This design was run with modified .lib files in place of the original ASAP7 PDK's. Gate delays, capacitances and power were changed (see the excerpt below), so these are not the results of the original ASAP7. The PDK's .lef, .gds and wire RC files are unchanged.

File: src/rtl/pwd_verify_ctrl_if.sv
// pwd_verify_ctrl_if: keypad strobe in, lock status and warning-stage enables out.
interface pwd_verify_ctrl_if;
  logic        key_valid;
  logic [3:0]  key_code;
  logic [31:0] error_count;
  logic        start_count4;
  logic        start_count5;
  logic        unlock;
  logic        locked;
  logic [2:0]  digit_cnt;
  modport master (
    output key_valid, key_code,
    input  error_count, start_count4, start_count5, unlock, locked, digit_cnt
  );
  modport slave (
    input  key_valid, key_code,
    output error_count, start_count4, start_count5, unlock, locked, digit_cnt
  );
endinterface

File: src/rtl/pwd_verify_ctrl.sv
// pwd_verify_ctrl: password entry, check, lockout and change for the keypad lock.
// Optional entry inactivity timeout enabled by defining PWD_ENTRY_TIMEOUT_EN.
module pwd_verify_ctrl #(
  parameter int DIGITS = 4,
  parameter logic [DIGITS*4-1:0] DEFAULT_PWD = 16'h1234,
  parameter int CLK_HZ = 50_000_000,
  parameter int UNLOCK_S = 5,
  parameter int LOCK_ERRS = 3,
  parameter int LOCK_S = 30,
  parameter int ENTRY_TO_S = 60
) (
  input logic clk,
  input logic rst_n,
  pwd_verify_ctrl_if.slave bus
);
  localparam int W = DIGITS * 4;
  localparam logic [63:0] UNLOCK_CYC = 64'(UNLOCK_S) * 64'(CLK_HZ);
  localparam logic [63:0] LOCK_CYC = 64'(LOCK_S) * 64'(CLK_HZ);
  localparam logic [2:0] IDLE = 3'd0, ENTRY = 3'd1, CHECK = 3'd2,
                         UNLOCKED = 3'd3, SETPWD = 3'd4, LOCKOUT = 3'd5;
  logic [2:0] state;
  logic [W-1:0] entry, pwd;
  logic [31:0] tmr;
  logic is_digit, is_clr, is_ent, is_chg, full, take_digit;
  logic [31:0] err_inc;
`ifdef PWD_ENTRY_TIMEOUT_EN
  localparam logic [63:0] ENT_CYC = 64'(ENTRY_TO_S) * 64'(CLK_HZ);
  logic [31:0] ent_tmr;
`endif
  always_comb begin
    is_digit = bus.key_valid && bus.key_code <= 4'd9;
    is_clr = bus.key_valid && bus.key_code == 4'hA;
    is_ent = bus.key_valid && bus.key_code == 4'hB;
    is_chg = bus.key_valid && bus.key_code == 4'hC;
    full = bus.digit_cnt == 3'(DIGITS);
    take_digit = is_digit && !full && (state == IDLE || state == ENTRY || state == SETPWD);
    err_inc = &bus.error_count ? bus.error_count : bus.error_count + 32'd1;
  end
  always_ff @(posedge clk or negedge rst_n)
    if (!rst_n) begin
      state <= IDLE;
      entry <= '0;
      pwd <= DEFAULT_PWD;
      tmr <= '0;
      bus.error_count <= '0;
      bus.start_count4 <= 1'b0;
      bus.start_count5 <= 1'b0;
      bus.unlock <= 1'b0;
      bus.locked <= 1'b0;
      bus.digit_cnt <= '0;
`ifdef PWD_ENTRY_TIMEOUT_EN
      ent_tmr <= '0;
`endif
    end else begin
      bus.start_count4 <= bus.error_count != 0;
      bus.start_count5 <= state == ENTRY || state == SETPWD;
      if (take_digit) begin
        entry <= {entry[W-5:0], bus.key_code};
        bus.digit_cnt <= bus.digit_cnt + 3'd1;
      end
      case (state)
        IDLE: begin
          if (is_digit) state <= ENTRY;
          else if (is_ent) state <= CHECK;
`ifdef PWD_ENTRY_TIMEOUT_EN
          ent_tmr <= ENT_CYC[31:0];
`endif
        end
        ENTRY: begin
          if (is_clr) begin
            entry <= '0;
            bus.digit_cnt <= '0;
            state <= IDLE;
          end else if (is_ent) state <= CHECK;
`ifdef PWD_ENTRY_TIMEOUT_EN
          if (bus.key_valid) ent_tmr <= ENT_CYC[31:0];
          else if (ent_tmr <= 32'd1) begin
            entry <= '0;
            bus.digit_cnt <= '0;
            state <= IDLE;
          end else ent_tmr <= ent_tmr - 32'd1;
`endif
        end
        CHECK: begin
          entry <= '0;
          bus.digit_cnt <= '0;
          if (full && entry == pwd) begin
            bus.error_count <= '0;
            bus.unlock <= 1'b1;
            tmr <= UNLOCK_CYC[31:0];
            state <= UNLOCKED;
          end else begin
            bus.error_count <= err_inc;
            if (err_inc >= 32'(LOCK_ERRS)) begin
              bus.locked <= 1'b1;
              tmr <= LOCK_CYC[31:0];
              state <= LOCKOUT;
            end else state <= IDLE;
          end
        end
        UNLOCKED: begin
          // Expiry wins over a key arriving in the same cycle.
          if (tmr <= 32'd1 || is_clr) begin
            bus.unlock <= 1'b0;
            state <= IDLE;
          end else begin
            tmr <= tmr - 32'd1;
            if (is_chg) state <= SETPWD;
          end
        end
        SETPWD: begin
          if (is_clr || is_ent) begin
            if (is_ent && full) pwd <= entry;
            entry <= '0;
            bus.digit_cnt <= '0;
            tmr <= UNLOCK_CYC[31:0];
            state <= UNLOCKED;
          end
        end
        LOCKOUT: begin
          if (tmr <= 32'd1) begin
            bus.locked <= 1'b0;
            state <= IDLE;
          end else tmr <= tmr - 32'd1;
        end
        default: state <= IDLE;
      endcase
    end
endmodule

File: src/flat_wrapper.sv
// flat-port wrapper written by rule: the top's interface ports become plain ports
module pwd_verify_ctrl_flat 
#(
  parameter int DIGITS = 4,
  parameter logic [DIGITS*4-1:0] DEFAULT_PWD = 16'h1234,
  parameter int CLK_HZ = 50_000_000,
  parameter int UNLOCK_S = 5,
  parameter int LOCK_ERRS = 3,
  parameter int LOCK_S = 30,
  parameter int ENTRY_TO_S = 60
)
  (clk, rst_n, bus_key_valid, bus_key_code, bus_error_count, bus_start_count4, bus_start_count5, bus_unlock, bus_locked, bus_digit_cnt);
  pwd_verify_ctrl_if bus_i ();
  input logic clk;
  input logic rst_n;
  input wire logic [$bits(bus_i.key_valid)-1:0] bus_key_valid;
  input wire logic [$bits(bus_i.key_code)-1:0] bus_key_code;
  output wire logic [$bits(bus_i.error_count)-1:0] bus_error_count;
  output wire logic [$bits(bus_i.start_count4)-1:0] bus_start_count4;
  output wire logic [$bits(bus_i.start_count5)-1:0] bus_start_count5;
  output wire logic [$bits(bus_i.unlock)-1:0] bus_unlock;
  output wire logic [$bits(bus_i.locked)-1:0] bus_locked;
  output wire logic [$bits(bus_i.digit_cnt)-1:0] bus_digit_cnt;
  assign bus_i.key_valid = bus_key_valid;
  assign bus_i.key_code = bus_key_code;
  assign bus_error_count = bus_i.error_count;
  assign bus_start_count4 = bus_i.start_count4;
  assign bus_start_count5 = bus_i.start_count5;
  assign bus_unlock = bus_i.unlock;
  assign bus_locked = bus_i.locked;
  assign bus_digit_cnt = bus_i.digit_cnt;
  pwd_verify_ctrl #(.DIGITS(DIGITS), .DEFAULT_PWD(DEFAULT_PWD), .CLK_HZ(CLK_HZ), .UNLOCK_S(UNLOCK_S), .LOCK_ERRS(LOCK_ERRS), .LOCK_S(LOCK_S), .ENTRY_TO_S(ENTRY_TO_S)) u_core (.clk(clk), .rst_n(rst_n), .bus(bus_i));
endmodule
File: config.mk
export PLATFORM = asap7
export DESIGN_NAME = pwd_verify_ctrl_flat
export DESIGN_NICKNAME = d
export VERILOG_FILES = /design/src/rtl/pwd_verify_ctrl_if.sv /design/src/rtl/pwd_verify_ctrl.sv /design/src/flat_wrapper.sv
export SDC_FILE = /design/constraint.sdc
export NUM_CORES = 1
export LEC_CHECK = 0
export BC_NLDM_LIB_FILES = /design/modified/asap7sc7p5t_AO_RVT_FF_nldm_211120.lib /design/modified/asap7sc7p5t_INVBUF_RVT_FF_nldm_220122.lib /design/modified/asap7sc7p5t_OA_RVT_FF_nldm_211120.lib /design/modified/asap7sc7p5t_SIMPLE_RVT_FF_nldm_211120.lib /design/modified/asap7sc7p5t_SEQ_RVT_FF_nldm_220123.lib
export BUFFER_PORTS_ARGS = -buffer_cell BUFx2_ASAP7_75t_R
export CORE_MARGIN = 1.5
export CORE_UTILIZATION = 56
export CORNER = BC
export CTS_CLUSTER_SIZE = 12
export DETAILED_ROUTE_END_ITERATION = 7
export GPL_TIMING_DRIVEN = 0
export PLACE_DENSITY = 0.91
export SYNTH_ARGS = -nofsm -noshare
export SYNTH_HDL_FRONTEND = slang
export SYNTH_SLANG_ARGS = --single-unit
File: constraint.sdc
# times in ps, capacitances in fF
create_clock -name clk -period 280 [get_ports clk]
set_clock_uncertainty 20 [all_clocks]
set_input_delay 84 -clock clk [delete_from_list [all_inputs] [get_ports clk]]
set_output_delay 84 -clock clk [all_outputs]
set_load 10 [all_outputs]
File: asap7_excerpts/config.mk
# From asap7/config.mk (excerpt)
# The design's config.mk overrides what is set with ?=.
export DONT_USE_CELLS          = *x1p*_ASAP7* *xp*_ASAP7*
export DONT_USE_CELLS          += SDF* ICG*
export IO_PLACER_H             ?= M4
export IO_PLACER_V             ?= M5
export PLACE_DENSITY ?= 0.60
export MIN_ROUTING_LAYER       ?= M2
export MIN_CLK_ROUTING_LAYER   ?= M4
export MAX_ROUTING_LAYER       ?= M7
File: asap7_excerpts/tech.lef
# From asap7/lef/asap7_tech_1x_201209.lef (excerpt)
LAYER M2
  TYPE ROUTING ;
  DIRECTION HORIZONTAL ;
  WIDTH 0.018 ;
  PITCH 0.045 0.036 ;
END M2
LAYER M3
  TYPE ROUTING ;
  DIRECTION VERTICAL ;
  PITCH 0.036 ;
  WIDTH 0.018 ;
END M3
LAYER M4
  TYPE ROUTING ;
  DIRECTION HORIZONTAL ;
  PITCH 0.048 ;
  WIDTH 0.024 ;
END M4
LAYER M5
  TYPE ROUTING ;
  DIRECTION VERTICAL ;
  PITCH 0.048 ;
  WIDTH 0.024 ;
END M5
LAYER M6
  TYPE ROUTING ;
  DIRECTION HORIZONTAL ;
  PITCH 0.064 ;
  WIDTH 0.032 ;
END M6
LAYER M7
  TYPE ROUTING ;
  DIRECTION VERTICAL ;
  PITCH 0.064 ;
  WIDTH 0.032 ;
  TYPE ROUTING ;
  DIRECTION VERTICAL ;
END M7
# From asap7/lef/asap7sc7p5t_28_R_1x_220121a.lef (excerpt)
SITE asap7sc7p5t
  CLASS CORE ;
  SIZE 0.054 BY 0.270 ;
END asap7sc7p5t
File: asap7_excerpts/setRC.tcl
# From asap7/setRC.tcl (excerpt)
# kohm/um and fF/um, for estimates until the routed wires are extracted.
set_layer_rc -layer M2 -resistance 4.62311E-02 -capacitance 1.84542E-01
set_layer_rc -layer M3 -resistance 3.63251E-02 -capacitance 1.53955E-01
set_layer_rc -layer M4 -resistance 2.03083E-02 -capacitance 1.89434E-01
set_layer_rc -layer M5 -resistance 1.93005E-02 -capacitance 1.71593E-01
set_layer_rc -layer M6 -resistance 1.18619E-02 -capacitance 1.76146E-01
set_layer_rc -layer M7 -resistance 1.25311E-02 -capacitance 1.47030E-01
set_wire_rc -signal -resistance 3.23151E-02 -capacitance 1.73323E-01
set_wire_rc -clock -resistance 5.13971E-02 -capacitance 1.44549E-01
File: asap7_excerpts/modified/cells.lib
/* modified .lib (not the original values) */
/* An excerpt, not the whole library; the values are the modified ones that the flow read. Cells:
   for some kinds of gate, the type with the most total area after synthesis of run 1. It also
   covers part of the worst setup path after synthesis of run 1. Delay tables are given for some
   arcs of that path, cut to the rows and columns near its slews and loads. Where several tables fit
   an arc's edges, the slowest sets its delay; tables that set no delay on this path are left out.
   The other tables are samples, cut to their first index points. Units and nominal conditions, the
   same in each file, are given once. Other cells, attributes and tables are omitted. */
/* /design/modified/asap7sc7p5t_AO_RVT_FF_nldm_211120.lib (modified) */
library (asap7sc7p5t_AO_RVT_FF_nldm_211120) {
  delay_model : table_lookup;
  capacitive_load_unit (1,ff);
  leakage_power_unit : "1pW";
  time_unit : "1ps";
  voltage_unit : "1V";
  nom_voltage : 0.77;
  lu_table_template (delay_template_7x7_x1) {
    variable_1 : input_net_transition;
    variable_2 : total_output_net_capacitance;
  }
  cell (AO21x1_ASAP7_75t_R) {
    area : 0.08748;
    leakage_power () {
      value : 95.1375;
    }
    pin (Y) {
      direction : output;
      function : "(A1 * A2) + (B)";
      timing () {
        related_pin : "A1";
        timing_sense : positive_unate;
        timing_type : combinational;
        cell_rise (delay_template_7x7_x1) {
          index_1 ("5, 10");
          index_2 ("0.72, 1.44, 2.88");
          values ( \
            "9.8444, 11.6605, 14.9134", \
            "10.5454, 12.3644, 15.613" \
          );
        }
      }
    }
    pin (A1) {
      direction : input;
      capacitance : 0.607608;
    }
    pin (A2) {
      direction : input;
      capacitance : 0.62149;
    }
    pin (B) {
      direction : input;
      capacitance : 0.621774;
    }
  }
}
/* /design/modified/asap7sc7p5t_INVBUF_RVT_FF_nldm_220122.lib (modified) */
library (asap7sc7p5t_INVBUF_RVT_FF_nldm_211120) {
  lu_table_template (delay_template_7x7_x1) {
    variable_1 : input_net_transition;
    variable_2 : total_output_net_capacitance;
  }
  cell (BUFx2_ASAP7_75t_R) {
    area : 0.0729;
    leakage_power () {
      value : 106.984;
    }
    pin (Y) {
      direction : output;
      function : "A";
    }
    pin (A) {
      direction : input;
      capacitance : 0.732843;
    }
  }
  cell (BUFx4f_ASAP7_75t_R) {
    area : 0.11664;
    pin (Y) {
      direction : output;
      function : "A";
      timing () {
        related_pin : "A";
        timing_sense : positive_unate;
        timing_type : combinational;
        cell_rise (delay_template_7x7_x1) {
          index_1 ("10, 20, 40");
          index_2 ("5.76, 11.52");
          values ( \
            "10.1877, 12.7799", \
            "11.8535, 14.4342", \
            "14.1214, 16.7594" \
          );
        }
      }
    }
    pin (A) {
      direction : input;
      capacitance : 1.38424;
    }
  }
  cell (INVx1_ASAP7_75t_R) {
    area : 0.04374;
    leakage_power () {
      value : 48.9243;
    }
    pin (Y) {
      direction : output;
      function : "!A";
      timing () {
        related_pin : "A";
        timing_sense : negative_unate;
        timing_type : combinational;
        cell_rise (delay_template_7x7_x1) {
          index_1 ("5, 10");
          index_2 ("0.72, 1.44");
          values ( \
            "4.22141, 5.82654", \
            "5.42272, 7.19338" \
          );
        }
      }
    }
    pin (A) {
      direction : input;
      capacitance : 0.717902;
    }
  }
}
/* /design/modified/asap7sc7p5t_OA_RVT_FF_nldm_211120.lib (modified) */
library (asap7sc7p5t_OA_RVT_FF_nldm_211120) {
  lu_table_template (delay_template_7x7_x1) {
    variable_1 : input_net_transition;
    variable_2 : total_output_net_capacitance;
  }
  power_lut_template (power_template_7x7_x1) {
    variable_1 : input_transition_time;
    variable_2 : total_output_net_capacitance;
  }
  cell (OA21x2_ASAP7_75t_R) {
    area : 0.10206;
    leakage_power () {
      value : 99.4501;
    }
    pin (Y) {
      direction : output;
      function : "(A1 * B) + (A2 * B)";
      timing () {
        related_pin : "A1";
        timing_sense : positive_unate;
        timing_type : combinational;
        cell_rise (delay_template_7x7_x1) {
          index_1 ("5, 10, 20");
          index_2 ("1.44, 2.88");
          values ( \
            "9.94146, 11.55", \
            "10.8704, 12.4793", \
            "12.6514, 14.2437" \
          );
        }
      }
      internal_power () {
        related_pin : "B";
        when : "(!A1 * A2)";
        rise_power (power_template_7x7_x1) {
          index_1 ("5, 10, 20");
          index_2 ("1.44, 2.88");
          values ( \
            "0.28743, 0.300732", \
            "0.27962, 0.292039", \
            "0.273324, 0.282211" \
          );
        }
      }
    }
    pin (A1) {
      direction : input;
      capacitance : 0.624541;
    }
    pin (A2) {
      direction : input;
      capacitance : 0.654975;
    }
    pin (B) {
      direction : input;
      capacitance : 0.642684;
    }
  }
}
/* /design/modified/asap7sc7p5t_SIMPLE_RVT_FF_nldm_211120.lib (modified) */
library (asap7sc7p5t_SIMPLE_RVT_FF_nldm_250407) {
  lu_table_template (delay_template_7x7) {
    variable_1 : input_net_transition;
    variable_2 : total_output_net_capacitance;
  }
  power_lut_template (power_template_7x7) {
    variable_1 : input_transition_time;
    variable_2 : total_output_net_capacitance;
  }
  cell (AND3x1_ASAP7_75t_R) {
    area : 0.08748;
    cell_leakage_power : 81.8925;
    leakage_power () {
      value : 81.8925;
    }
    pin (Y) {
      direction : output;
      function : "(A * B * C)";
      timing () {
        related_pin : "A";
        timing_sense : positive_unate;
        timing_type : combinational;
        cell_rise (delay_template_7x7) {
          index_1 ("5, 10, 20");
          index_2 ("0.72, 1.44, 2.88");
          values ( \
            "11.0637, 12.8619, 15.9323", \
            "11.9458, 13.7339, 16.7996", \
            "13.6942, 15.4917, 18.567" \
          );
        }
      }
    }
    pin (A) {
      direction : input;
      capacitance : 0.947317;
    }
    pin (B) {
      direction : input;
      capacitance : 0.888048;
    }
    pin (C) {
      direction : input;
      capacitance : 0.935855;
    }
  }
  cell (NAND2x1_ASAP7_75t_R) {
    area : 0.08748;
    cell_leakage_power : 91.2785;
    leakage_power () {
      value : 91.2785;
    }
    pin (Y) {
      direction : output;
      function : "(!A) + (!B)";
      internal_power () {
        related_pin : "B";
        rise_power (power_template_7x7) {
          index_1 ("5, 10, 20");
          index_2 ("0.72, 1.44, 2.88");
          values ( \
            "0.31338, 0.342626, 0.369385", \
            "0.285821, 0.311195, 0.340708", \
            "0.276078, 0.291258, 0.311622" \
          );
        }
      }
    }
    pin (A) {
      direction : input;
      capacitance : 1.01424;
    }
    pin (B) {
      direction : input;
      capacitance : 1.01572;
    }
  }
  cell (NAND2x2_ASAP7_75t_R) {
    area : 0.1458;
    pin (Y) {
      direction : output;
      function : "(!A) + (!B)";
      timing () {
        related_pin : "B";
        timing_sense : negative_unate;
        timing_type : combinational;
        cell_rise (delay_template_7x7) {
          index_1 ("10, 20, 40");
          index_2 ("1.44, 2.88, 5.76");
          values ( \
            "7.76451, 9.84106, 13.7705", \
            "9.96689, 12.7055, 17.0696", \
            "13.2013, 16.7609, 22.4893" \
          );
        }
      }
    }
    pin (A) {
      direction : input;
      capacitance : 1.97314;
    }
    pin (B) {
      direction : input;
      capacitance : 2.08845;
    }
  }
  cell (NOR2x1_ASAP7_75t_R) {
    area : 0.08748;
    cell_leakage_power : 46.7904;
    leakage_power () {
      value : 46.7904;
    }
    pin (Y) {
      direction : output;
      function : "(!A * !B)";
      timing () {
        related_pin : "A";
        timing_sense : negative_unate;
        timing_type : combinational;
        cell_rise (delay_template_7x7) {
          index_1 ("5, 10, 20");
          index_2 ("0.72, 1.44, 2.88");
          values ( \
            "4.8051, 6.14292, 8.75952", \
            "5.6682, 7.04872, 9.67841", \
            "6.78015, 8.42611, 11.3481" \
          );
        }
      }
    }
    pin (A) {
      direction : input;
      capacitance : 1.42717;
    }
    pin (B) {
      direction : input;
      capacitance : 1.44649;
    }
  }
  cell (OR4x1_ASAP7_75t_R) {
    area : 0.10206;
    cell_leakage_power : 79.2165;
    leakage_power () {
      value : 79.2165;
    }
    pin (Y) {
      direction : output;
      function : "(A) + (B) + (C) + (D)";
    }
    pin (A) {
      direction : input;
      capacitance : 0.709484;
    }
    pin (B) {
      direction : input;
      capacitance : 0.662737;
    }
    pin (C) {
      direction : input;
      capacitance : 0.661321;
    }
    pin (D) {
      direction : input;
      capacitance : 0.680878;
    }
  }
  cell (OR5x2_ASAP7_75t_R) {
    area : 0.13122;
    pin (Y) {
      direction : output;
      function : "(A) + (B) + (C) + (D) + (E)";
      timing () {
        related_pin : "C";
        timing_sense : positive_unate;
        timing_type : combinational;
        cell_fall (delay_template_7x7) {
          index_1 ("10, 20, 40");
          index_2 ("2.88, 5.76, 11.52");
          values ( \
            "33.635, 38.2712, 45.7565", \
            "35.0793, 39.7166, 47.1853", \
            "37.9172, 42.5521, 50.0422" \
          );
        }
      }
    }
    pin (A) {
      direction : input;
      capacitance : 0.612644;
    }
    pin (B) {
      direction : input;
      capacitance : 0.564346;
    }
    pin (C) {
      direction : input;
      capacitance : 0.562198;
    }
    pin (D) {
      direction : input;
      capacitance : 0.562064;
    }
    pin (E) {
      direction : input;
      capacitance : 0.607395;
    }
  }
  cell (TIEHIx1_ASAP7_75t_R) {
    area : 0.04374;
    cell_leakage_power : 0.838901;
    leakage_power () {
      value : 0.838901;
    }
    pin (H) {
      direction : output;
      function : "1";
    }
  }
  cell (XNOR2x1_ASAP7_75t_R) {
    area : 0.17496;
    pin (Y) {
      direction : output;
      function : "(A * B) + (!A * !B)";
      timing () {
        related_pin : "B";
        timing_sense : positive_unate;
        timing_type : combinational;
        when : "A";
        cell_fall (delay_template_7x7) {
          index_1 ("10, 20, 40, 80");
          index_2 ("0.72, 1.44");
          values ( \
            "9.26522, 10.3748", \
            "11.1641, 12.2734", \
            "13.887, 15.0306", \
            "17.6728, 18.8673" \
          );
        }
      }
    }
    pin (A) {
      direction : input;
      capacitance : 1.63078;
    }
    pin (B) {
      direction : input;
      capacitance : 1.64826;
    }
  }
  cell (XOR2x2_ASAP7_75t_R) {
    area : 0.16038;
    cell_leakage_power : 135.639;
    leakage_power () {
      value : 135.639;
    }
    pin (Y) {
      direction : output;
      function : "(A * !B) + (!A * B)";
    }
    pin (A) {
      direction : input;
      capacitance : 0.965951;
    }
    pin (B) {
      direction : input;
      capacitance : 1.04929;
    }
  }
}
/* /design/modified/asap7sc7p5t_SEQ_RVT_FF_nldm_220123.lib (modified) */
library (asap7sc7p5t_SEQ_RVT_FF_nldm_220123) {
  lu_table_template (delay_template_7x7) {
    variable_1 : input_net_transition;
    variable_2 : total_output_net_capacitance;
  }
  power_lut_template (passive_power_template_7x1) {
    variable_1 : input_transition_time;
  }
  cell (DFFASRHQNx1_ASAP7_75t_R) {
    area : 0.37908;
    leakage_power () {
      value : 154.444;
    }
    pin (QN) {
      direction : output;
      function : "IQN";
      timing () {
        related_pin : "CLK";
        timing_sense : non_unate;
        timing_type : rising_edge;
        cell_fall (delay_template_7x7) {
          index_1 ("5, 10, 20");
          index_2 ("1.44, 2.88, 5.76, 11.52");
          values ( \
            "33.1614, 38.3404, 46.2397, 58.9791", \
            "34.4219, 39.6015, 47.4984, 60.2373", \
            "36.7146, 41.9013, 49.7986, 62.5352" \
          );
        }
      }
    }
    pin (CLK) {
      direction : input;
      capacitance : 0.56353;
      internal_power () {
        when : "(!D * !RESETN * !SETN * !QN)";
        rise_power (passive_power_template_7x1) {
          index_1 ("5, 10, 20");
          values ( \
            "0.25422, 0.250542, 0.246979" \
          );
        }
      }
    }
    pin (D) {
      direction : input;
      capacitance : 0.69824;
    }
    pin (RESETN) {
      direction : input;
      capacitance : 0.899258;
    }
    pin (SETN) {
      direction : input;
      capacitance : 1.3042;
    }
    ff (IQN,IQNN) {
      clear : "!SETN";
      clocked_on : "CLK";
      next_state : "!D";
      preset : "!RESETN";
    }
  }
}
Results with the modified .lib:
**After elaboration in Yosys (flattened, before gate mapping)**

Cells that the tools add are included.

- Flip-flop bits (word level): 106
- Input port bits: 7
- Output and inout port bits: 39
- Word-level logic and storage cells: 94

- $add $sub $neg: 3
- Magnitude comparators: 3
- Eq/ne operators: 20
- Mux-type cells: 33
- Reductions and logical operators: 25

Operators with widths:

| cell | number |
|---|---|
| two-way mux 32 bit | 7 |
| one-hot mux 32 bit (4 select lines) | 1 |
| two-way mux 16 bit | 3 |
| one-hot mux 16 bit (3 select lines) | 1 |
| two-way mux 3 bit | 12 |
| adder 32 x 1 -> 32 bit (second input constant) | 1 |
| greater-or-equal comparator 32 x 2 -> 1 bit (second input constant) | 1 |
| <= comparator 32 x 1 -> 1 bit (second input constant) | 1 |
| AND reduction 32 bit | 1 |
| nonzero test 32 bit | 1 |
| subtractor 32 x 1 -> 32 bit (second input constant) | 1 |
| one-hot mux 3 bit (6 select lines) | 1 |
| equality test 16 bit | 1 |
| equality test 4 bit (second input constant) | 3 |
| equality test 3 bit (second input constant) | 3 |
| one-hot mux 3 bit (3 select lines) | 1 |
| AND reduction 3 bit | 3 |
| logical AND 1 bit | 8 |
| inequality test 2 x 1 -> 1 bit (second input constant) | 4 |
| inequality test 2 bit (second input constant) | 4 |
| equality test 3 x 2 -> 1 bit (second input constant) | 2 |
| inequality test 3 x 1 -> 1 bit (second input constant) | 2 |
| logical OR 1 bit | 5 |
| two-way mux 1 bit | 5 |
| other kinds (10) | 12 |

**Depth between registers and ports, before layout**

Gate-level depths: netlist of run 1.

- Depth in word-level cells: 7
- Gate-level depth with buffers: 11

**Worst setup path after synthesis of run 1**

No wires, ideal clock.

- Kind: flip-flop to flip-flop
- Start point: register, netlist name u_core.bus.error_count[3]
- End point: register u_core.tmr[2]
- Library setup time: 11.8 ps
- Arrival: 263.2 ps
- Data required time: 248.2 ps
- Slack: -15.1 ps
- Cell stages (with the launch flop): 11
- Buffers on the path: 2
- Period minus slack after synthesis: 295.1 ps
- Cells stage by stage: DFFASRHQNx1 -> OR5x1 -> BUFx3 -> OR5x1 -> XNOR2x1 -> OR4x1 -> OR5x1 -> OR5x2 -> NAND2x2 -> BUFx4f -> OA21x2

- Cells in the longest elaborated chain, start to end: 5
- Elaborated cells between the ends (all ways): 6
- Those cells by class: 1 x add/sub; 1 x order compare; 1 x eq/ne; 1 x mux; 2 x reduce/logical

RTL lines:

| item | RTL line | source |
|---|---|---|
| adder 32 x 1 -> 32 bit or AND reduction 32 bit (tied branches) | pwd_verify_ctrl.sv:37 | `err_inc = &bus.error_count ? bus.error_count : bus.error_count + 32'd1;` |
| two-way mux 32 bit * | pwd_verify_ctrl.sv:37 |  |
| greater-or-equal comparator 32 x 2 -> 1 bit * | pwd_verify_ctrl.sv:94 | `if (err_inc >= 32'(LOCK_ERRS)) begin` |
| inequality test 3 x 1 -> 1 bit (no line) * | n/a |  |
| AND reduction 5 bit (no line) * | n/a |  |
| end signal, assigned | pwd_verify_ctrl.sv:90 | `tmr <= UNLOCK_CYC[31:0];` |
| end signal, assigned | pwd_verify_ctrl.sv:96 | `tmr <= LOCK_CYC[31:0];` |
| end signal, assigned | pwd_verify_ctrl.sv:107 | `tmr <= tmr - 32'd1;` |
| end, declared | pwd_verify_ctrl.sv:23 | `logic [31:0] tmr;` |

Mark *: on every way between the ends. The rest lies on a longest branch, timed or not.
A chain may end at the register's enable or synchronous reset.

**Worst setup path after layout of run 1**

- Start point: register, netlist name u_core.bus.error_count[0]
- End point: register u_core.tmr[11]

- Cells in the longest elaborated chain, start to end: 5
- Elaborated cells between the ends (all ways): 6
- Those cells by class: 1 x add/sub; 1 x order compare; 1 x eq/ne; 1 x mux; 2 x reduce/logical

RTL lines:

| item | RTL line |
|---|---|
| adder 32 x 1 -> 32 bit or AND reduction 32 bit (tied branches) | pwd_verify_ctrl.sv:37 |
| two-way mux 32 bit * | pwd_verify_ctrl.sv:37 |
| greater-or-equal comparator 32 x 2 -> 1 bit * | pwd_verify_ctrl.sv:94 |
| inequality test 3 x 1 -> 1 bit (no line) * | n/a |
| AND reduction 5 bit (no line) * | n/a |

Marked as above.

**The excerpt's cells in the synthesized netlist of run 1**

Cells by type:

| cell | number | total area (um^2) |
|---|---|---|
| DFFASRHQNx1 | 106 | 40.182 |
| OA21x2 | 71 | 7.246 |
| NAND2x1 | 56 | 4.899 |
| AO21x1 | 48 | 4.199 |
| INVx1 | 77 | 3.368 |
| XOR2x2 | 16 | 2.566 |
| AND3x1 | 29 | 2.537 |
| OR4x1 | 22 | 2.245 |
| BUFx2 | 30 | 2.187 |
| NOR2x1 | 17 | 1.487 |
| XNOR2x1 | 1 | 0.175 |
| NAND2x2 | 1 | 0.146 |
| OR5x2 | 1 | 0.131 |
| BUFx4f | 1 | 0.117 |
| TIEHIx1 | 1 | 0.044 |
| types not in the excerpt (27) | 230 | 26.769 |
| total | 707 | 98.298 |

**Worst setup path after synthesis of run 1, arc by arc**

No wires, ideal clock.

- Kind: flip-flop to flip-flop
- Launch clock arrival: 0.0 ps

Arc by arc:

| cell | arc | transitions | input slew (ps) | load capacitance (fF) | arc delay (ps) | output arrival (ps) |
|---|---|---|---|---|---|---|
| DFFASRHQNx1 | CLK->QN | rise->fall | 0.0 | 4.91 | 42.7 | 42.7 |
| OR5x1 | D->Y | fall->fall | 29.9 | 1.59 | 31.3 | 74.0 |
| BUFx3 | A->Y | fall->fall | 13.1 | 8.44 | 13.4 | 87.4 |
| OR5x1 | D->Y | fall->fall | 10.8 | 4.35 | 36.2 | 123.7 |
| XNOR2x1 | B->Y | fall->fall | 24.1 | 1.32 | 12.7 | 136.3 |
| OR4x1 | A->Y | fall->fall | 10.8 | 0.56 | 18.1 | 154.4 |
| OR5x1 | D->Y | fall->fall | 7.4 | 1.22 | 27.3 | 181.7 |
| OR5x2 | C->Y | fall->fall | 11.4 | 6.23 | 39.1 | 220.8 |
| NAND2x2 | B->Y | fall->rise | 21.7 | 5.67 | 17.4 | 238.2 |
| BUFx4f | A->Y | rise->rise | 24.5 | 10.77 | 14.6 | 252.8 |
| OA21x2 | A1->Y | rise->rise | 12.3 | 0.70 | 10.4 | 263.2 |

- Arrival: 263.2 ps
- Data required time: 248.1 ps
- Slack: -15.1 ps

Results with the modified .lib:
==> summary.txt, run 1 <==
CTS
  • Clock sinks: 106
  • CTS Hold Bufs: 0
  • CTS H-tree lvls: 3
  • CTS tree: built
  • CTS clk-pin slew, worst paths: 21 ps
  • Clock Path Buffers: 2
  • Clock Latency Late Sink: 35 ps
  • CTS Buf Count: 9
  • CTS root buffer: BUFx4

Yosys
  • Post-synthesis area per instance: 0.139 sq um
  • Adder-cell share of the synthesized area: 0%
  • Cell Area, Synth: 98.3 sq um
  • Simple-gate share of the synthesized area: 22.2%
  • Synth Instances: 707
  • Flop and latch count out of synthesis: 106
  • Xor and xnor area share after synthesis: 4.58%
  • Post-synth cell types: 42
  • YS warnings: 1
  • Sequential share of the synthesized area: 40.9%
  • Post-synthesis compound-gate area fraction: 26.0%
  • Largest family of logic cells by synthesized area: compound AO/OA/AOI/OAI gates

Place
  • I/O Buffers: 45
  • Pre-CTS setup slack: -26.5 ps
  • GP Congestion: 0.563
  • Number of instances in the placed design: 954
  • Dpl hpwl: 1.50 mm
  • Placed cell area: 109 sq um

Status
  • Failing checks: setup timing
  • Status: complete, but fails checks

Setup path
  • Crit path max fanout: 10
  • Crit path capture type: register
  • Crit path buf inv count: 3
  • Worst path cell trace: OR5x1 > BUFx3 > OR4x2 > AND2x2 > OR4x1 > OR5x1 > OR5x2 > BUFx6f > BUFx6f > OA211x2 > OAI22x1
  • CP Data Required Time: 281 ps
  • Critical path class: register to register
  • CP delay by family, top: simple AND/OR/NAND/NOR gates
  • Worst path slowest cell: DFFASRHQNx1
  • CP startpoint kind: register
  • WP data arrival: 289 ps
  • Largest stage delay, worst path: 40 ps

Detailed routing
  • M2 Wirelength: 709 um
  • Drt total wl: 2.20 mm
  • Routed length on M3: 1.09 mm
  • DR pass1 iterations: 4
  • Vias/cell: 7.85
  • Top Metal Used: M5
  • Drt drc: 0
  • 1st-iter DRT viols: 179
  • Detail Route Antenna Nets: 0
  • Drt wl/cell: 2.18 um
  • M4 wire len: 327 um
  • Detailed-route via count: 7901

STA
  • Min setup slack post-route: -8.19 ps
  • Worst slew pin tran: 151 ps
  • Minimum clock period: 288 ps
  • Worst hold margin: 9.97 ps
  • Fin. Hold Viols: 0
  • Endpoints failing setup: 28
  • RSZ-0062 raised after global routing: true
  • Max-slew violations: 0
  • Peak Freq: 3470 MHz
  • Max_slew headroom: 52.9%
  • Tcrit/Tclk final: 103%
  • Fin Setup TNS: -95.0 ps

Worst hold path
  • Hold Path Class: register to register

GRT
  • Vias in the first global route: 6902
  • Pin count of the biggest net entering global routing: 55
  • GRT Total Usage: 10.0%
  • First-pass GRT wire length: 3.49 mm
  • Gr ovfl total: 0

Die
  • Vert. Die Dim: 16.2 um
  • Die width: 16.2 um
  • Io pins: 46
  • Core region area: 171 sq um
  • Starting density of the core: 57.3%
  • Row count: 48
  • Die ar.: 264 sq um

Job
  • Max Cap Viol: 0

Layout
  • Finished Cell Area: 115 sq um
  • Share of layout cells above drive strength 1: 35.0%
  • Fill cells: 793
  • Antenna Cells: 0
  • Non-filler cells, final: 1007
  • Final Net Count: 913
  • Commonest non-fill, non-tap cells in the layout: 106 x DFFASRHQNx1, 106 x TIEHIx1, 77 x INVx1, 74 x BUFx2, 71 x OA21x2
  • Synth-to-Final Area Change: 17.4%
  • Finished Core Util: 67.3%

Power
  • Tot Pwr: 2.39 mW
  • Max VDD drop: 0.00515 V
  • Pwr/cell area: 20700 nW/um^2
  • Static Leak: 70.8 nW
-- registers in the layout, summed over array words and instances (netlist names), 3 cells and up --
| signal | flops |
|---|---|
| u_core.bus.digit_cnt | 3 |
| u_core.bus.error_count | 32 |
| u_core.entry | 16 |
| u_core.pwd | 16 |
| u_core.state | 3 |
| u_core.tmr | 32 |
-- power breakdown --
part           switching (mW)  total [mW]  internal (mW)
Combinational           0.726        1.39          0.668
Clock                   0.247       0.333         0.0854
Sequential              0.160       0.664          0.504
-- area by class of cell --
class | instances | area [sq um] | area share, %
Tie cell | 106 | 4.64 | 4.02
Multi-Input combinational cell | 487 | 52.1 | 45.1
Timing Repair Buffer | 83 | 7.09 | 6.14
Tap cell | 96 | 2.80 | 2.43
Sequential cell | 106 | 40.2 | 34.8
Buffer | 36 | 2.92 | 2.53
Clock inverter | 7 | 1.40 | 1.21
Inverter | 77 | 3.37 | 2.92
Clock buffer | 9 | 0.919 | 0.796
-- worst register-to-register path: stages, from the launching register on --
cell and delay (ps):
DFFASRHQNx1 40, OR5x1 32, BUFx3 13, OR4x2 30, AND2x2 12, OR4x1 20, OR5x1 29, OR5x2 29
BUFx6f 10, BUFx6f 10, OA211x2 21, OAI22x1 7
-- cell families after synthesis --
family	count (synthesis)
AOI/OAI and AO/OA	230
and+or+nand+nor	229
buffers and inverters	113
DFF	106
xor gates and xnor gates	28
other	1
-- metal layers --
metal  vias to the layer above  global-route usage (%)
M5                           0                    2.12
M6                           0                       0
M3                         754                    20.4
M2                        4265                    23.4
M1                        2799                       -
M7                           -                       0
M4                          83                    2.93
-- worst paths after layout --
| check | startpoint | to | slack, ps | depth (start not counted) |
|---|---|---|---|---|
| setup / recovery | u_core.bus.error_count[0] | u_core.tmr[11] | -8 | 11 |
| hold / removal | u_core.tmr[26] | u_core.tmr[26] | 10 | 1 |
| setup reg to reg | u_core.bus.error_count[0] | u_core.tmr[11] | -8 | 11 |
| hold reg to reg | u_core.tmr[26] | u_core.tmr[26] | 10 | 1 |
| max in group asynchronous | rst_n | u_core.pwd[9] | 102 | 2 |
| min in group asynchronous | rst_n | u_core.tmr[12] | 47 | 1 |
-- synth_stat cells (all sizes together) --
master / instances / area, sq um
AND2: 24 / 2.10
OAI22: 7 / 1.02
DFFASRHQN: 106 / 40.2
BUF: 36 / 2.80
NOR3: 4 / 0.642
AO21: 48 / 4.20
AO32: 4 / 0.481
OA21: 71 / 7.25
AOI21: 22 / 2.57
OA33: 4 / 0.583
OR5: 6 / 0.714
NAND3: 2 / 0.452
NOR2: 17 / 1.49
NAND2: 57 / 5.04
OR3: 24 / 2.10
AOI211: 1 / 0.175
INV: 77 / 3.37
XOR2: 16 / 2.57
TIEHI: 1 / 0.0437
AO221: 1 / 0.146
AO22: 6 / 0.787
AO31: 2 / 0.467
AND4: 18 / 1.84
AND3: 30 / 2.64
OA31: 2 / 0.437
AOI22: 4 / 0.583
OR4: 22 / 2.25
OA22: 5 / 0.729
XNOR2: 12 / 1.94
OR2: 13 / 1.14
OA211: 28 / 3.27
OAI21: 25 / 2.92
AND5: 12 / 1.40
-- repair_timing --
action,in CTS,in global routing
setup buffers,33,3
setup endpoints to repair,32,31
pin swaps,9,14
gates resized for setup,7,1
gates cloned,1,0
No activity file was read; power rests on OpenSTA's default activity.
==> run 2, diff against run 1 <==
- RECOVER_POWER: unset -> 25
Results with the modified .lib:
==> run 2 against run 1 <==
The flow still finishes with violations (setup timing). Combinational power barely moved. Non-clock buffer count did not move. Flip-flop and latch count did not move. Highest routed layer unchanged. Die area did not move. Clock power barely moved. Largest cell class unchanged. Critical path depth did not move. Fmax rose by 0.76%. Via count barely moved. Register-to-register slack improved by 2 ps. Core utilization fell by 0.21 points. Sequential power barely moved. Cell count did not move.
==> summary.txt, run 2 (synthesized netlist as in run 1, its figures left out) <==
Worst hold path
  • Hold Path Class: register to register
  • Worst Hold Launch: u_core.tmr[26]

CTS
  • Clock sinks: 106 (unchanged)
  • CTS Buf Count: 9 (unchanged)
  • Clock Latency Late Sink: 35 ps (about the same)
  • CTS clk-pin slew, worst paths: 22 ps (about the same)
  • Clock Path Buffers: 2 (unchanged)
  • CTS H-tree lvls: 3 (unchanged)
  • CTS root buffer: BUFx4
  • CTS tree: built

Die
  • Die ar.: 264 sq um (unchanged)
  • Die width: 16.2 um (unchanged)
  • Vert. Die Dim: 16.2 um (unchanged)
  • Core region area: 171 sq um (unchanged)
  • Row count: 48 (unchanged)
  • Io pins: 46 (unchanged)
  • Starting density of the core: 57.3% (unchanged)

Power
  • Combinational share of power: 58.3% (about the same)
  • Clock power share: 13.9% (about the same)
  • Psw: 1.13 mW (about the same)
  • Static Leak: 70.3 nW (-0.72%)
  • Sw frac: 47.4% (about the same)
  • Pwr/cell area: 20800 nW/um^2 (+0.25%)
  • Seq pwr share: 27.8% (about the same)
  • Pint: 1.26 mW (-0.12%)
  • Max VDD drop: 0.00516 V (+0.19%)

STA
  • Endpoints failing setup: 27 (-3.6%)
  • Tcrit/Tclk final: 102% (-0.78 points)
  • Worst slew pin tran: 168 ps (+17.4 ps)
  • Minimum clock period: 286 ps (-2.19 ps)
  • RSZ-0062 raised after global routing: true
  • Max-slew violations: 0 (unchanged)
  • Fin Setup TNS: -71.3 ps (+23.7 ps)
  • Peak Freq: 3500 MHz (+0.76%)
  • Min setup slack post-route: -6.01 ps (+2.19 ps)
  • Fin. Hold Viols: 0 (unchanged)
  • Max_slew headroom: 47.4% (-5.4 points)

Setup path
  • Crit path buf inv count: 3 (unchanged)
  • Critical Path Source: u_core.bus.error_count[0]
  • Worst path cell trace: OR5x1 > BUFx3 > OR4x2 > AND2x2 > OR4x1 > OR5x1 > OR5x2 > BUFx6f > BUFx6f > NAND3x2 > AO32x2
  • CP delay by family, top: simple AND/OR/NAND/NOR gates
  • Crit path capture type: register
  • R2r startpoint: u_core.bus.error_count[0]
  • Critical path class: register to register
  • Crit path max fanout: 6 (-4)
  • WP data arrival: 287 ps (-2 ps)
  • Largest stage delay, worst path: 40 ps (about the same)
  • CP Data Required Time: 281 ps (about the same)
  • Worst path slowest cell: DFFASRHQNx1
  • CP startpoint kind: register

Detailed routing
  • Drt wl/cell: 2.18 um (+0.23%)
  • Drt total wl: 2.20 mm (+0.23%)
  • Vias/cell: 7.84 (about the same)
  • 1st-iter DRT viols: 175 (-2.2%)
  • DR pass1 iterations: 4 (unchanged)
  • Detail Route Antenna Nets: 0 (unchanged)
  • Detailed-route via count: 7897 (-0.051%)
  • Drt drc: 0 (unchanged)

GRT
  • First-pass GRT wire length: 3.49 mm (unchanged)
  • Vias in the first global route: 6902 (unchanged)
  • GRT Total Usage: 10.0% (unchanged)
  • Gr ovfl total: 0 (unchanged)
  • Pin count of the biggest net entering global routing: 55 (unchanged)

Layout
  • Synth-to-Final Area Change: 17.0%
  • Finished Core Util: 67.1% (-0.21 points)
  • Finished Cell Area: 115 sq um (-0.32%)
  • Register area: 40.2 sq um (unchanged)
  • Share of layout cells above drive strength 1: 35.0% (unchanged)
  • Top Registers: u_core.bus.error_count (32), u_core.tmr (32)
  • Antenna Cells: 0 (unchanged)
  • Final Net Count: 913 (unchanged)
  • Fill cells: 794 (+0.13%)
  • Footprint of the multi-input gates: 52.1 sq um (unchanged)
  • Commonest non-fill, non-tap cells in the layout: 106 x DFFASRHQNx1, 106 x TIEHIx1, 77 x INVx1, 75 x BUFx2, 71 x OA21x2

Status
  • Status: complete, but fails checks
  • Failing checks: setup timing

Place
  • I/O Buffers: 45 (unchanged)
  • Dpl hpwl: 1.50 mm (unchanged)
  • Placed cell area: 109 sq um (unchanged)
  • GP Congestion: 0.563 (unchanged)

Job
  • Max Cap Viol: 0 (unchanged)
[run 2: through the flow]
step / cells / setup WS (ps) / hold slack (ps) / power, mW
2_1_floorplan: 812 / -4.65 / 8.44 / 1.84
3_3_place_gp: 953 / -25.2 / 9.46 / 1.99
3_5_place_dp: 954 / -26.5 / 9.78 / 2.00
4_1_cts: 1004 / -1.57 / 9.81 / 2.38
5_1_grt: 1007 / -7.30 / 10.4 / 2.46
6_report: 1007 / -6.01 / 9.97 / 2.39
[run 2: power groups by stage]
stage / combinational [mW] / clock [mW] / sequential, mW
floorplan: 1.18 / 0 / 0.658
global placement: 1.31 / 0 / 0.677
detailed placement: 1.33 / 0 / 0.676
CTS: 1.38 / 0.334 / 0.663
global route: 1.44 / 0.350 / 0.672
finish: 1.39 / 0.332 / 0.664
[run 2: routing by layer]
| layer | share of wire, % | GRT usage, % | routed length (um) |
|---|---|---|---|
| M2 | 32 | 23.4 | 701 |
| M3 | 50 | 20.4 | 1100 |
| M4 | 15 | 2.93 | 332 |
| M5 | 3.1 | 2.12 | 69 |
| M6 | 0 | 0 | 0 |
| M7 | 0 | 0 | 0 |
[run 2: final timing paths]
path / end / slack (ps) / depth (start not counted)
setup / recovery: u_core.tmr[14] / -6 / 11
hold / removal: u_core.tmr[26] / 10 / 1
setup reg to reg: u_core.tmr[14] / -6 / 11
hold reg to reg: u_core.tmr[26] / 10 / 1
max in group asynchronous: u_core.pwd[5] / 72 / 2
min in group asynchronous: u_core.tmr[12] / 45 / 1
[run 2: layout make-up]
cell class	count	area share (%)
Multi-Input combinational cell	487	45.3
Sequential cell	106	34.9
Timing Repair Buffer	83	5.84
Tie cell	106	4.03
Inverter	77	2.93
Buffer	36	2.54
Tap cell	96	2.43
Clock inverter	7	1.22
Clock buffer	9	0.799
[run 2: timing repair]
action                                  4_1_cts  5_1_grt
endpoints found under the setup margin       32       31
hold buffers                                  0        0
pin swaps                                     9       14
gates cloned                                  1        0
gates resized for setup                       7        1
setup buffers                                33        3
==> run 3, diff against run 2 <==
- REMOVE_ABC_BUFFERS: unset -> 1
Results with the modified .lib:
==> run 3 against run 2 <==
The flow still finishes with violations (setup timing). Wire length grew 8.1%. First-iteration DRC count increased by 85%. Non-clock buffer count down 9. Cell count shrank 0.89%. Sequential share of layout area decreased by 0.062 points. Critical path depth unchanged. Fmax shrank 0.60%. Register-to-register slack got worse by 2 ps. Sequential power up 2%. Clock-buffer cell count is 4 higher. Via count up 2.4%. Final area rose by 0.18%.
==> summary.txt, run 3 (synthesized netlist as in run 1, its figures left out) <==
Layout
  • Final Net Count: 906 (-0.77%)
  • Commonest non-fill, non-tap cells in the layout: 106 x DFFASRHQNx1, 106 x TIEHIx1, 77 x INVx1, 71 x OA21x2, 56 x NAND2x1
  • Top Registers: u_core.bus.error_count (32), u_core.tmr (32)
  • Share of layout cells above drive strength 1: 35.5% (+0.46 points)
  • Synth-to-Final Area Change: 17.2%
  • Finished Cell Area: 115 sq um (+0.18%)
  • Antenna Cells: 0 (unchanged)
  • Fill cells: 738 (-7.1%)
  • Non-filler cells, final: 998 (-0.89%)

Setup path
  • Worst path slowest cell: DFFASRHQNx1
  • WP data arrival: 289 ps (+2 ps)
  • Crit path capture type: register
  • Critical path class: register to register
  • RR Endpoint: u_core.tmr[21]
  • R2R depth: 11 (unchanged)
  • Crit path max fanout: 6 (unchanged)
  • CP startpoint kind: register
  • WP depth: 11 (unchanged)
  • CP Data Required Time: 282 ps (about the same)
  • Flop2flop setup slack: -8 ps (-2 ps)
  • Worst path cell trace: OR4x2 > OR3x2 > BUFx6f > OR4x1 > XNOR2x2 > OR5x1 > OR5x2 > BUFx6f > NAND2x2 > BUFx6f > OA21x2
  • Largest stage delay, worst path: 40 ps (about the same)
  • Critical Path Source: u_core.bus.error_count[10]
  • Worst setup path endpoint: u_core.tmr[21]
  • CP delay by family, top: simple AND/OR/NAND/NOR gates
  • Crit path buf inv count: 3 (unchanged)
  • Most frequent cell on the critical path: BUFx6f
  • R2r startpoint: u_core.bus.error_count[10]

STA
  • Worst hold margin: 10.2 ps (+0.250 ps)
  • Minimum clock period: 288 ps (+1.73 ps)
  • RSZ-0062 raised after global routing: true
  • Peak Freq: 3480 MHz (-0.60%)
  • Endpoints failing setup: 30 (+11%)
  • Max-slew violations: 0 (unchanged)
  • Tcrit/Tclk final: 103% (+0.62 points)
  • Max_slew headroom: 49.0% (+1.6 points)
  • Worst slew pin tran: 163 ps (-5.05 ps)
  • Fin. Hold Viols: 0 (unchanged)
  • Min setup slack post-route: -7.73 ps (-1.73 ps)

Place
  • Number of instances in the placed design: 918 (-3.8%)
  • Dpl hpwl: 1.40 mm (-6.7%)
  • GP Congestion: 0.611 (+8.5%)
  • I/O Buffers: 45 (unchanged)
  • Placed cell area: 107 sq um (-2.6%)
  • Pre-CTS setup slack: -125 ps (-98.7 ps)

CTS
  • CTS Buf Count: 9 (unchanged)
  • Clock Path Buffers: 2 (unchanged)
  • CTS clk-pin slew, worst paths: 16 ps (-6 ps)
  • CTS Hold Bufs: 0 (unchanged)
  • Clock Latency Late Sink: 33 ps (-2 ps)
  • CTS root buffer: BUFx4
  • CTS H-tree lvls: 3 (unchanged)
  • CTS tree: built
  • Clock sinks: 106 (unchanged)

GRT
  • Gr ovfl total: 0 (unchanged)
  • GRT Total Usage: 10.4% (+0.36 points)
  • First-pass GRT wire length: 3.60 mm (+3.0%)
  • Pin count of the biggest net entering global routing: 59 (+7.3%)
  • Vias in the first global route: 6908 (+0.087%)

Worst hold path
  • Hold Path Class: register to register
  • Worst Hold Launch: u_core.tmr[26]

Detailed routing
  • Detailed-route via count: 8090 (+2.4%)
  • DR pass1 iterations: 4 (unchanged)
  • 1st-iter DRT viols: 324 (+85%)
  • Vias/cell: 8.11 (+3.4%)
  • Drt drc: 0 (unchanged)
  • Drt total wl: 2.38 mm (+8.1%)
  • Detail Route Antenna Nets: 0 (unchanged)
  • Drt wl/cell: 2.38 um (+9.1%)

Die
  • Row count: 48 (unchanged)
  • Die width: 16.2 um (unchanged)
  • Vert. Die Dim: 16.2 um (unchanged)
  • Starting density of the core: 57.3% (unchanged)
  • Io pins: 46 (unchanged)
  • Die ar.: 264 sq um (unchanged)
  • Core region area: 171 sq um (unchanged)

Power
  • Tot Pwr: 2.39 mW (about the same)
  • Static Leak: 72.5 nW (+3.1%)
  • Max VDD drop: 0.00595 V (+15%)
  • Pwr/cell area: 20700 nW/um^2 (-0.20%)

Status
  • Status: complete, but fails checks
  • Failing checks: setup timing

Job
  • Max Cap Viol: 0 (unchanged)
-- run 3: where the power goes --
group,internal (mW),switching [mW]
Combinational,0.684,0.718
Sequential,0.506,0.172
Clock,0.104,0.205
-- run 3: metrics by stage --
stage	TNS [ps]	utilization (%)
2_1_floorplan	-2159	-
3_3_place_gp	-3350	61.9
3_5_place_dp	-3340	62.2
4_1_cts	-27.2	66.6
5_1_grt	-175	67.2
6_report	-102	67.2
-- run 3: area by class of cell --
class / instances / area, sq um / area share (%)
clock buffer: 13 / 1.59 / 1.38
clock inverter: 1 / 0.0875 / 0.0759
inverter: 77 / 3.37 / 2.92
multi-input combinational: 489 / 52.8 / 45.9
sequential: 106 / 40.2 / 34.9
tap: 96 / 2.80 / 2.43
tie: 106 / 4.64 / 4.02
timing repair buffer: 110 / 9.71 / 8.43
-- run 3: how the worst min path moves through the flow --
stage                           to  slack [ps]  cells after the start
finish              u_core.tmr[26]          10                      1
global route        u_core.tmr[26]          10                      1
CTS                 u_core.tmr[26]          10                      1
detailed placement  u_core.tmr[26]          10                      1
global placement    u_core.tmr[26]          10                      1
floorplan           u_core.tmr[31]           8                      1
-- run 3: timing repair --
| item | in CTS | in global routing |
|---|---|---|
| setup buffers | 51 | 12 |
| resized for setup | 16 | 15 |
| setup endpoints to repair | 35 | 31 |
| gates cloned | 4 | 1 |
| endpoints found under the hold margin | 0 | 0 |
| pin swaps | 23 | 19 |
-- run 3: worst reg2reg max path, stage by stage (launching register included) --
cell and delay (ps):
DFFASRHQNx1 40, OR4x2 33, OR3x2 25, BUFx6f 10, OR4x1 23, XNOR2x2 13
OR5x1 25, OR5x2 36, BUFx6f 10, NAND2x2 16, BUFx6f 14, OA21x2 12
-- run 3: routing by layer --
layer,up-vias,share of wire [%],global-route usage (%),wire (um)
M4,83,17,2.49,397
M7,-,0,0,0
M2,4264,30,24.3,712
M5,0,2.5,2.21,59
M1,2788,-,-,-
M6,0,0,0,0
M3,955,51,21.4,1210
